$ cat src/rtl/ezm_seq_pkg.sv
// Shared types and constants for the EZM core program sequencer.
// Opcode field constants are used when assembling programs for the core.
package ezm_seq_pkg;

   typedef enum logic [2:0] {
      S_IDLE,
      S_FETCH,
      S_EXEC,
      S_DRAIN_F,
      S_DRAIN_E,
      S_DONE
   } state_e;

   localparam logic [1:0] ST_END     = 2'b00;
   localparam logic [1:0] ST_TIMEOUT = 2'b01;
   localparam logic [1:0] ST_HALT    = 2'b10;

   localparam logic [5:0] OP_NOP    = 6'b000000;
   localparam logic [5:0] OP_LOAD   = 6'b100000;
   localparam logic [5:0] OP_BRANCH = 6'b011000;
   localparam logic [5:0] OP_STORE  = 6'b001000;
   localparam logic [5:0] OP_ADD    = 6'b010000;
   localparam logic [5:0] OP_NEG    = 6'b000001;

   function automatic logic [7:0] sat_inc8(input logic [7:0] v);
      return (v == 8'hFF) ? v : v + 8'd1;
   endfunction

endpackage

$ cat src/rtl/ezm_prog_mem.sv
// Program store: synchronous write, combinational read.
// Contents are deliberately not reset.
module ezm_prog_mem #(
   parameter int unsigned DEPTH = 32,
   parameter int unsigned IW    = 6,
   parameter int unsigned AW    = $clog2(DEPTH)
) (
   input  logic          clk,
   input  logic          we,
   input  logic [AW-1:0] waddr,
   input  logic [IW-1:0] wdata,
   input  logic [AW-1:0] raddr,
   output logic [IW-1:0] rdata
);

   logic [IW-1:0] mem_q [DEPTH];

   always_ff @(posedge clk) begin
      if (we) mem_q[waddr] <= wdata;
   end

   assign rdata = mem_q[raddr];

endmodule

$ cat src/rtl/ezm_cpu_sequencer.sv
// Sequencer for the two-phase EZM accumulator core: feeds instruction words by
// PC, stops on program end / budget / halt, then drains the accumulator.
module ezm_cpu_sequencer
   import ezm_seq_pkg::*;
#(
   parameter  int unsigned DEPTH     = 32,
   parameter  int unsigned IW        = 6,
   parameter  int unsigned DW        = 8,
   parameter  int unsigned MAX_INSTR = 255,
   localparam int unsigned AW        = $clog2(DEPTH)
) (
   input  logic          clk,
   input  logic          rst,
   input  logic          prog_we,
   input  logic [AW-1:0] prog_addr,
   input  logic [IW-1:0] prog_data,
   input  logic [AW:0]   prog_len,
   input  logic          start,
   input  logic          halt_req,
   input  logic [DW-1:0] cpu_out,
   output logic [IW-1:0] cpu_in,
   output logic          cpu_rst,
   output logic          busy,
   output logic          done,
   output logic [1:0]    status,
   output logic [DW-1:0] acc_q,
   output logic [7:0]    instr_cnt
);

   state_e        state_q, state_d;
   logic [AW:0]   len_q, len_d;
   logic [IW-1:0] ir_q, ir_d;
   logic [7:0]    cnt_q, cnt_d;
   logic [1:0]    status_q, status_d;
   logic [DW-1:0] acc_d;
   logic          halt_pend_q, halt_pend_d;
   logic          busy_q, busy_d;
   logic          cpu_rst_q, cpu_rst_d;
   logic          done_q, done_d;
   logic [IW-1:0] mem_rdata;

   ezm_prog_mem #(.DEPTH(DEPTH), .IW(IW), .AW(AW)) u_mem (
      .clk   (clk),
      .we    (prog_we && !busy_q),
      .waddr (prog_addr),
      .wdata (prog_data),
      .raddr (cpu_out[AW-1:0]),
      .rdata (mem_rdata)
   );

   always_comb begin
      state_d     = state_q;
      len_d       = len_q;
      ir_d        = ir_q;
      cnt_d       = cnt_q;
      status_d    = status_q;
      acc_d       = acc_q;
      busy_d      = busy_q;
      cpu_rst_d   = cpu_rst_q;
      done_d      = done_q;
      cpu_in      = IW'(OP_NOP);
      halt_pend_d = halt_pend_q || (busy_q && halt_req);
      unique case (state_q)
         S_IDLE: begin
            if (start) begin
               len_d     = prog_len;
               cnt_d     = '0;
               status_d  = ST_END;
               busy_d    = 1'b1;
               cpu_rst_d = 1'b0;
               state_d   = (prog_len == '0) ? S_DRAIN_F : S_FETCH;
            end
         end
         S_FETCH: begin
            ir_d = mem_rdata;
            // End checks are evaluated before the fetched word is issued.
            if (32'(cpu_out) >= 32'(len_q)) begin
               status_d = ST_END;
               state_d  = S_DRAIN_E;
            end else if (cnt_q == 8'(MAX_INSTR)) begin
               status_d = ST_TIMEOUT;
               state_d  = S_DRAIN_E;
            end else if (halt_pend_q) begin
               status_d = ST_HALT;
               state_d  = S_DRAIN_E;
            end else begin
               cpu_in  = mem_rdata;
               state_d = S_EXEC;
            end
         end
         S_EXEC: begin
            cpu_in  = ir_q;
            cnt_d   = sat_inc8(cnt_q);
            state_d = S_FETCH;
         end
         S_DRAIN_F: state_d = S_DRAIN_E;
         S_DRAIN_E: begin
            acc_d     = cpu_out;
            busy_d    = 1'b0;
            cpu_rst_d = 1'b1;
            done_d    = 1'b1;
            state_d   = S_DONE;
         end
         S_DONE: begin
            done_d      = 1'b0;
            halt_pend_d = 1'b0;
            state_d     = S_IDLE;
         end
         default: state_d = S_IDLE;
      endcase
   end

   always_ff @(posedge clk) begin
      if (rst) begin
         state_q     <= S_IDLE;
         len_q       <= '0;
         ir_q        <= '0;
         cnt_q       <= '0;
         status_q    <= ST_END;
         acc_q       <= '0;
         halt_pend_q <= 1'b0;
         busy_q      <= 1'b0;
         cpu_rst_q   <= 1'b1;
         done_q      <= 1'b0;
      end else begin
         state_q     <= state_d;
         len_q       <= len_d;
         ir_q        <= ir_d;
         cnt_q       <= cnt_d;
         status_q    <= status_d;
         acc_q       <= acc_d;
         halt_pend_q <= halt_pend_d;
         busy_q      <= busy_d;
         cpu_rst_q   <= cpu_rst_d;
         done_q      <= done_d;
      end
   end

   assign cpu_rst   = cpu_rst_q;
   assign busy      = busy_q;
   assign done      = done_q;
   assign status    = status_q;
   assign instr_cnt = cnt_q;

endmodule

$ cat config.mk
export PLATFORM = asap7
export DESIGN_NAME = ezm_cpu_sequencer
export DESIGN_NICKNAME = d
export VERILOG_FILES = /design/src/rtl/ezm_seq_pkg.sv /design/src/rtl/ezm_prog_mem.sv /design/src/rtl/ezm_cpu_sequencer.sv
export SDC_FILE = /design/constraint.sdc
export NUM_CORES = 1
export LEC_CHECK = 0
export CELL_PAD_IN_SITES_DETAIL_PLACEMENT = 2
export CELL_PAD_IN_SITES_GLOBAL_PLACEMENT = 2
export CORE_UTILIZATION = 40
export CORNER = WC
export CTS_CLUSTER_SIZE = 40
export DETAILED_ROUTE_END_ITERATION = 12
export DONT_BUFFER_PORTS = 1
export GPL_TIMING_DRIVEN = 0
export PLACE_DENSITY = 0.82
export SYNTH_ARGS = -nofsm -noshare
export SYNTH_HDL_FRONTEND = slang
export SYNTH_SLANG_ARGS = --single-unit
$ cat constraint.sdc
# times in ps, capacitances in fF
create_clock -name clk -period 860 [get_ports clk]
set_input_delay 86 -clock clk [delete_from_list [all_inputs] [get_ports clk]]
set_output_delay 86 -clock clk [all_outputs]
set_load 5 [all_outputs]
==> impl_results.md, run 1 <==
- Outcome: finished, final reports clean
- Static Leakage: 1.99 uW
- Number of remaining DRC errors: 0
- Top Metal Used: M5
- Fin Clk Skew: 12.5 ps
- Pint: 547 uW
- Post-synthesis cell area: 160 sq um
- Max VDD drop: 1.24 mV
- Avg Cell Area, Syn: 0.125 sq um
- Max Cap Violations: 0
- Die Wd: 22.0 um
- Crit path launch type: flip-flop
- Routed wl M4: 334 um
- Final wirelength: 4430 um
- Vias in the first global route: 11.1k
- Clock power share: 27.6%
- Initial core utilization: 40.7%
- Tmin final: 644 ps
- Synth area leader: DFFHQNx1
- Gate power share: 22.7%
- Area of the multi-input gates: 78.4 sq um
- Gpl congestion: 0.594
- Post-place setup slack: 288 ps
- Setup TNS: 0 ps
- Synth-to-Final Area Change: 9.06%
- H-tree depth: 1
- Drt pass-1 iters: 4
- Final worst-path cycle share: 74.9%
- Fin util: 44.4%
- Placed Cells incl. Taps: 1429
- Number of synthesized register bits: 229
- Largest net degree at the start of global routing: 14
- Storage cell area: 66.8 sq um
- Post-CTS Setup Bufs: 0
- PwrDens: 4290 nW/um^2
- Setup violations, final: 0
- Core Region: 393 sq um
- Worst setup path class: flip-flop to output pin
- Total CTS buffers: 29
- Sequential share of power: 49.7%
- Worst-Skew Late Latency: 150 ps
- Global Route Usage Sum: 10.8%
- PnR worst setup slack: 216 ps
- Adder-cell share of the synthesized area: 0.0820%
- Post-DR vias/cell: 7.57
- Maximum buffer depth of the clock tree: 3
- Worst slew pin tran: 149 ps
- Max_slew headroom: 53.5%
- DR WL/cell: 2.91 um
- Port buffer count: 0
- RSZ-0062 raised after global routing: false
- Main flop type after synthesis: DFFHQNx1
- Die H: 22.0 um
- CTS tree: done
- CP arrival: 558 ps
- Sw Ratio: 26.6%
- CTS clk-pin slew, worst paths: 23 ps
- Synth top area cells: DFFHQNx1, NAND2x1, OA211x2, AO21x1, NOR2x1
- Worst Hold Class: primary input to flip-flop
- Mapped Cells: 1283
- Async S/R FF share, synth: 0%
- Main combinational cell family by area after synthesis: compound AO/OA/AOI/OAI gates
- Synth top area share: 41.7%
- Fmax: 1.55 GHz
- Largest fanout on the critical path: 8
- GR Overflow Total: 0
- Die Footprint: 484 sq um
- Slew Limit Fails: 0
- Iter 0 DRT Violations: 225
- Via count: 11.5k
- Diode count: 0
- Ports: 57
- Synth cell types: 33
- Cell Rows: 73
- Root buf cell: BUFx4
- Share of cells above drive strength 1: 33.4%
- Final Hold Fails: 0
- Antenna Nets Post-Route: 0
- Sequential-to-total area share from yosys stat: 41.7%
- CP Capture Type: output pin
- Synth warnings: 1
- Detailed placement HPWL: 3120 um
- Post-synthesis xor/xnor area fraction: 0.401%
- Sw Pwr: 200 uW
- Crit path required time: 774 ps
- First-pass GRT wire length: 6450 um
- M2 WL: 1720 um
- Syn nets: 1313
- M3 wire length: 2260 um
- # clock sinks: 229
- Compound-cell area share of the yosys netlist: 24.8%
- Non-filler cells, final: 1521
- Simple-Gate Fraction of Synth Area: 23.7%
- Fill cell count: 2506
- Final Net Count: 1387
-- final timing paths --
path / start / to / slack (ps) / depth (start not counted)
min reg2reg: cpu_rst / cpu_rst / 82 / 1
min: prog_addr[0] / u_mem.mem_q[3][0] / 9 / 4
max reg2reg: state_q[1] / status[0] / 390 / 7
max: state_q[1] / cpu_in[4] / 216 / 5
-- registers in the layout (all words and copies together), names as in the netlist --
register / flops
u_mem.mem_q: 192
status: 2
halt_pend_q: 1
busy: 1
cpu_rst: 1
acc_q: 8
instr_cnt: 8
len_q: 6
state_q: 3
done: 1
ir_q: 6
-- area by class of cell --
class,count,area share [%]
Multi-Input combinational cell,809,44.9
Sequential cell,229,38.3
Buffer,114,5.21
Clock buffer,46,3.94
Inverter,131,3.28
Tap cell,146,2.44
Timing Repair Buffer,43,1.80
Clock inverter,3,0.125
-- stage by stage --
stage,area (sq um),power [uW],hold slack (ps)
floorplan,160,522,74.1
global route,174,771,0.0681
detailed placement,164,545,81.3
CTS,174,750,0.280
global placement,164,542,80.8
finish,174,749,8.78
-- metal layers --
| metal | up-vias | GRT usage, % |
|---|---|---|
| M7 | - | 0 |
| M5 | 0 | 2.37 |
| M1 | 4419 | - |
| M2 | 6561 | 24.1 |
| M4 | 68 | 1.92 |
| M3 | 472 | 23.8 |
| M6 | 0 | 0 |
-- power by group through the flow --
stage	sequential (uW)	combinational [uW]	clock, uW
6_report	372	170	207
5_1_grt	375	179	217
4_1_cts	372	169	209
3_5_place_dp	380	166	0
3_3_place_gp	379	163	0
2_1_floorplan	375	146	0
-- synth_stat cells (all sizes together) (2+ instances only) --
| cell type | count |
|---|---|
| XOR2 | 2 |
| AND2 | 25 |
| AOI21 | 4 |
| OR3 | 42 |
| AND4 | 3 |
| NOR2 | 101 |
| OR2 | 12 |
| OA21 | 86 |
| INV | 131 |
| OR4 | 16 |
| DFFHQN | 229 |
| AOI221 | 7 |
| NAND2 | 197 |
| OAI21 | 8 |
| XNOR2 | 2 |
| OAI22 | 6 |
| AO21 | 136 |
| OA211 | 115 |
| AO33 | 6 |
| AND3 | 34 |
| BUF | 114 |
-- worst max-delay path, cell delays in order (launching register included) --
cell and delay [ps]:
DFFHQNx1 109, INVx1 58, OR3x1 69, AOI211x1 56, NAND2x2 47, OAI22x1 66
-- cell families after synthesis --
family                     count (synthesis)
AOI/OAI and AO/OA                        374
xor gates and xnor gates                   4
adders and majority gates                  1
buffers and inverters                    245
DFF                                      229
and+or+nand+nor                          430
-- cells in the final DEF, fill, tap and decap left out, types with 7 or more instances in the layout --
cell / n
AOI221x1: 7
DFFHQNx1: 229
AO21x1: 136
OR2x2: 12
BUFx4f: 10
BUFx2: 147
BUFx8: 26
AND2x2: 25
OA21x2: 86
NAND2x1: 196
AND3x1: 34
INVx1: 131
OR3x1: 42
BUFx3: 7
OR4x1: 16
OAI21x1: 8
NOR2x1: 101
OA211x2: 115
-- repair_timing --
item | CTS | global route
hold buffers | 35 | 8
resized for setup | 0 | 0
endpoints found under the hold margin | 36 | 39
Power figures use the tool's default switching activity.
==> inputs of run 2 (changes only) <==
- clock period: 860 -> 630 ps (I/O delays scaled with it)
==> impl_results.md, run 2 (synthesis gave the netlist of run 1 again) <==
- Maximum buffer depth of the clock tree: 3
- Detailed placement HPWL: 3120 um
- Register bank with the most flops: u_mem.mem_q
- # clock sinks: 229
- CP Capture Type: output pin
- R2R Path Start: instr_cnt[0]
- Area of the multi-input gates: 78.4 sq um
- Fill cell count: 2506
- GR Util M4: 1.96%
- Tmin final: 606 ps
- Most frequent cells in the layout: DFFHQNx1, NAND2x1, BUFx2
- PwrDens: 5810 nW/um^2
- GR Overflow Total: 0
- Initial core utilization: 40.7%
- Post-DR vias/cell: 7.62
- Outcome: finished, final reports clean
- Antenna Nets Post-Route: 0
- Global Route Usage Sum: 11.1%
- Static Leakage: 2.04 uW
- WHS Endpoint: u_mem.mem_q[21][1]
- Commonest non-fill, non-tap cell in the layout: DFFHQNx1
- Final Hold Fails: 0
- Vias in the first global route: 11.3k
- M3 wire length: 2370 um
- Synth-to-Final Area Change: 10.6%
- Largest net degree at the start of global routing: 14
- Total CTS buffers: 29
- Worst slew pin tran: 149 ps
- Grt peak-use layer: M3
- DR WL/cell: 2.94 um
- Worst Reg-to-Reg Cells: 8
- Die Wd: 22.0 um
- Fin Clk Skew: 12.7 ps
- Root buf cell: BUFx4
- Post-place setup slack: 104 ps
- Number of remaining DRC errors: 0
- Final worst-path cycle share: 96.2%
- CP arrival: 543 ps
- R2R setup slack: 143 ps
- Max Cap Violations: 0
- M2 WL: 1740 um
- Drt pass-1 iters: 4
- Largest fanout on the critical path: 2
- Iter 0 DRT Violations: 168
- Routed wl M4: 338 um
- GRT M2 Usage: 24.3%
- Worst-Skew Late Latency: 149 ps
- Slew Limit Fails: 0
- Ports: 57
- Final Net Count: 1420
- Crit path required time: 567 ps
- Die Footprint: 484 sq um
- Share of cells above drive strength 1: 35.0%
- Storage cell area: 66.8 sq um
- Port buffer count: 0
- Final wirelength: 4560 um
- Cell Rows: 73
- Max_slew headroom: 53.4%
- Setup violations, final: 0
- M3 usage: 24.9%
- RSZ-0062 raised after global routing: false
- CTS tree: done
- Crit path launch type: flip-flop
- HP Start: prog_data[1]
- Diode count: 0
- Worst setup path class: flip-flop to output pin
- First-pass GRT wire length: 6630 um
- Hold depth: 4
- Gpl congestion: 0.594
- Die H: 22.0 um
- Worst Hold Class: primary input to flip-flop
- R2r endpoint: state_q[1]
- Setup TNS: 0 ps
- H-tree depth: 1
- Max reg flops: 192
- Fmax: 1.65 GHz
- CTS clk-pin slew, worst paths: 23 ps
- Core Region: 393 sq um
- Max VDD drop: 1.62 mV
- Via count: 11.8k
- PnR worst setup slack: 23.6 ps
[run 2: cell count changes in the layout (fill, tap and decap cells not counted), sizes merged]
cell | previous run | this run
BUF | 203 | 236
[run 2: worst max-delay path by stage]
stage	from	endpoint	slack, ps
6_report	u_mem.mem_q[26][1]	cpu_in[1]	24
4_1_cts	state_q[1]	cpu_in[4]	8
3_5_place_dp	cpu_out[2]	cpu_in[3]	104
2_1_floorplan	cpu_out[1]	cpu_in[2]	170
3_3_place_gp	cpu_out[1]	cpu_in[3]	107
5_1_grt	instr_cnt[0]	cpu_in[2]	1
[run 2: repair_timing]
item,CTS,global route
endpoints found under the setup margin,0,6
hold buffers,66,2
hold endpoints to repair,220,2
resized for setup,0,1
setup buffers,0,8
[run 2: through the flow]
| stage | utilization [%] | power [uW] | cell area (sq um) | std cells | hold slack (ps) |
|---|---|---|---|---|---|
| 2_1_floorplan | - | 711 | 160 | 1283 | 74.1 |
| 3_3_place_gp | 41.8 | 739 | 164 | 1429 | 80.8 |
| 3_5_place_dp | 41.8 | 743 | 164 | 1429 | 81.3 |
| 4_1_cts | 44.8 | 1030 | 176 | 1544 | 0.715 |
| 5_1_grt | 45.0 | 1060 | 177 | 1554 | 2.04 |
| 6_report | 45.0 | 1030 | 177 | 1554 | 10.7 |
[run 2: area by class of cell]
class                           instances  share of cell area (%)
Inverter                              131                    3.25
Clock buffer                           46                    3.89
Timing Repair Buffer                   76                    3.13
Tap cell                              146                    2.41
Multi-Input combinational cell        809                    44.3
Sequential cell                       229                    37.8
Clock inverter                          3                   0.124
Buffer                                114                    5.14
[run 2: critical path, cell delays in order, from the launching register on]
cell and delay (ps):
DFFHQNx1 89, NAND2x1 18, OA211x2 59, OR3x1 51, AO33x2 74, AOI221x1 46
OAI22x1 53
[run 2: layer usage]
layer	up-vias	part of all wire, %
M1	4485	-
M2	6763	38
M3	510	52
M4	77	7.4
M5	0	2.5
M6	0	0
M7	-	0
[run 2: report_power, final]
part	total [uW]	switching [uW]	internal (uW)
clock	283	124	159
sequential	507	49.6	457
combinational	238	102	135
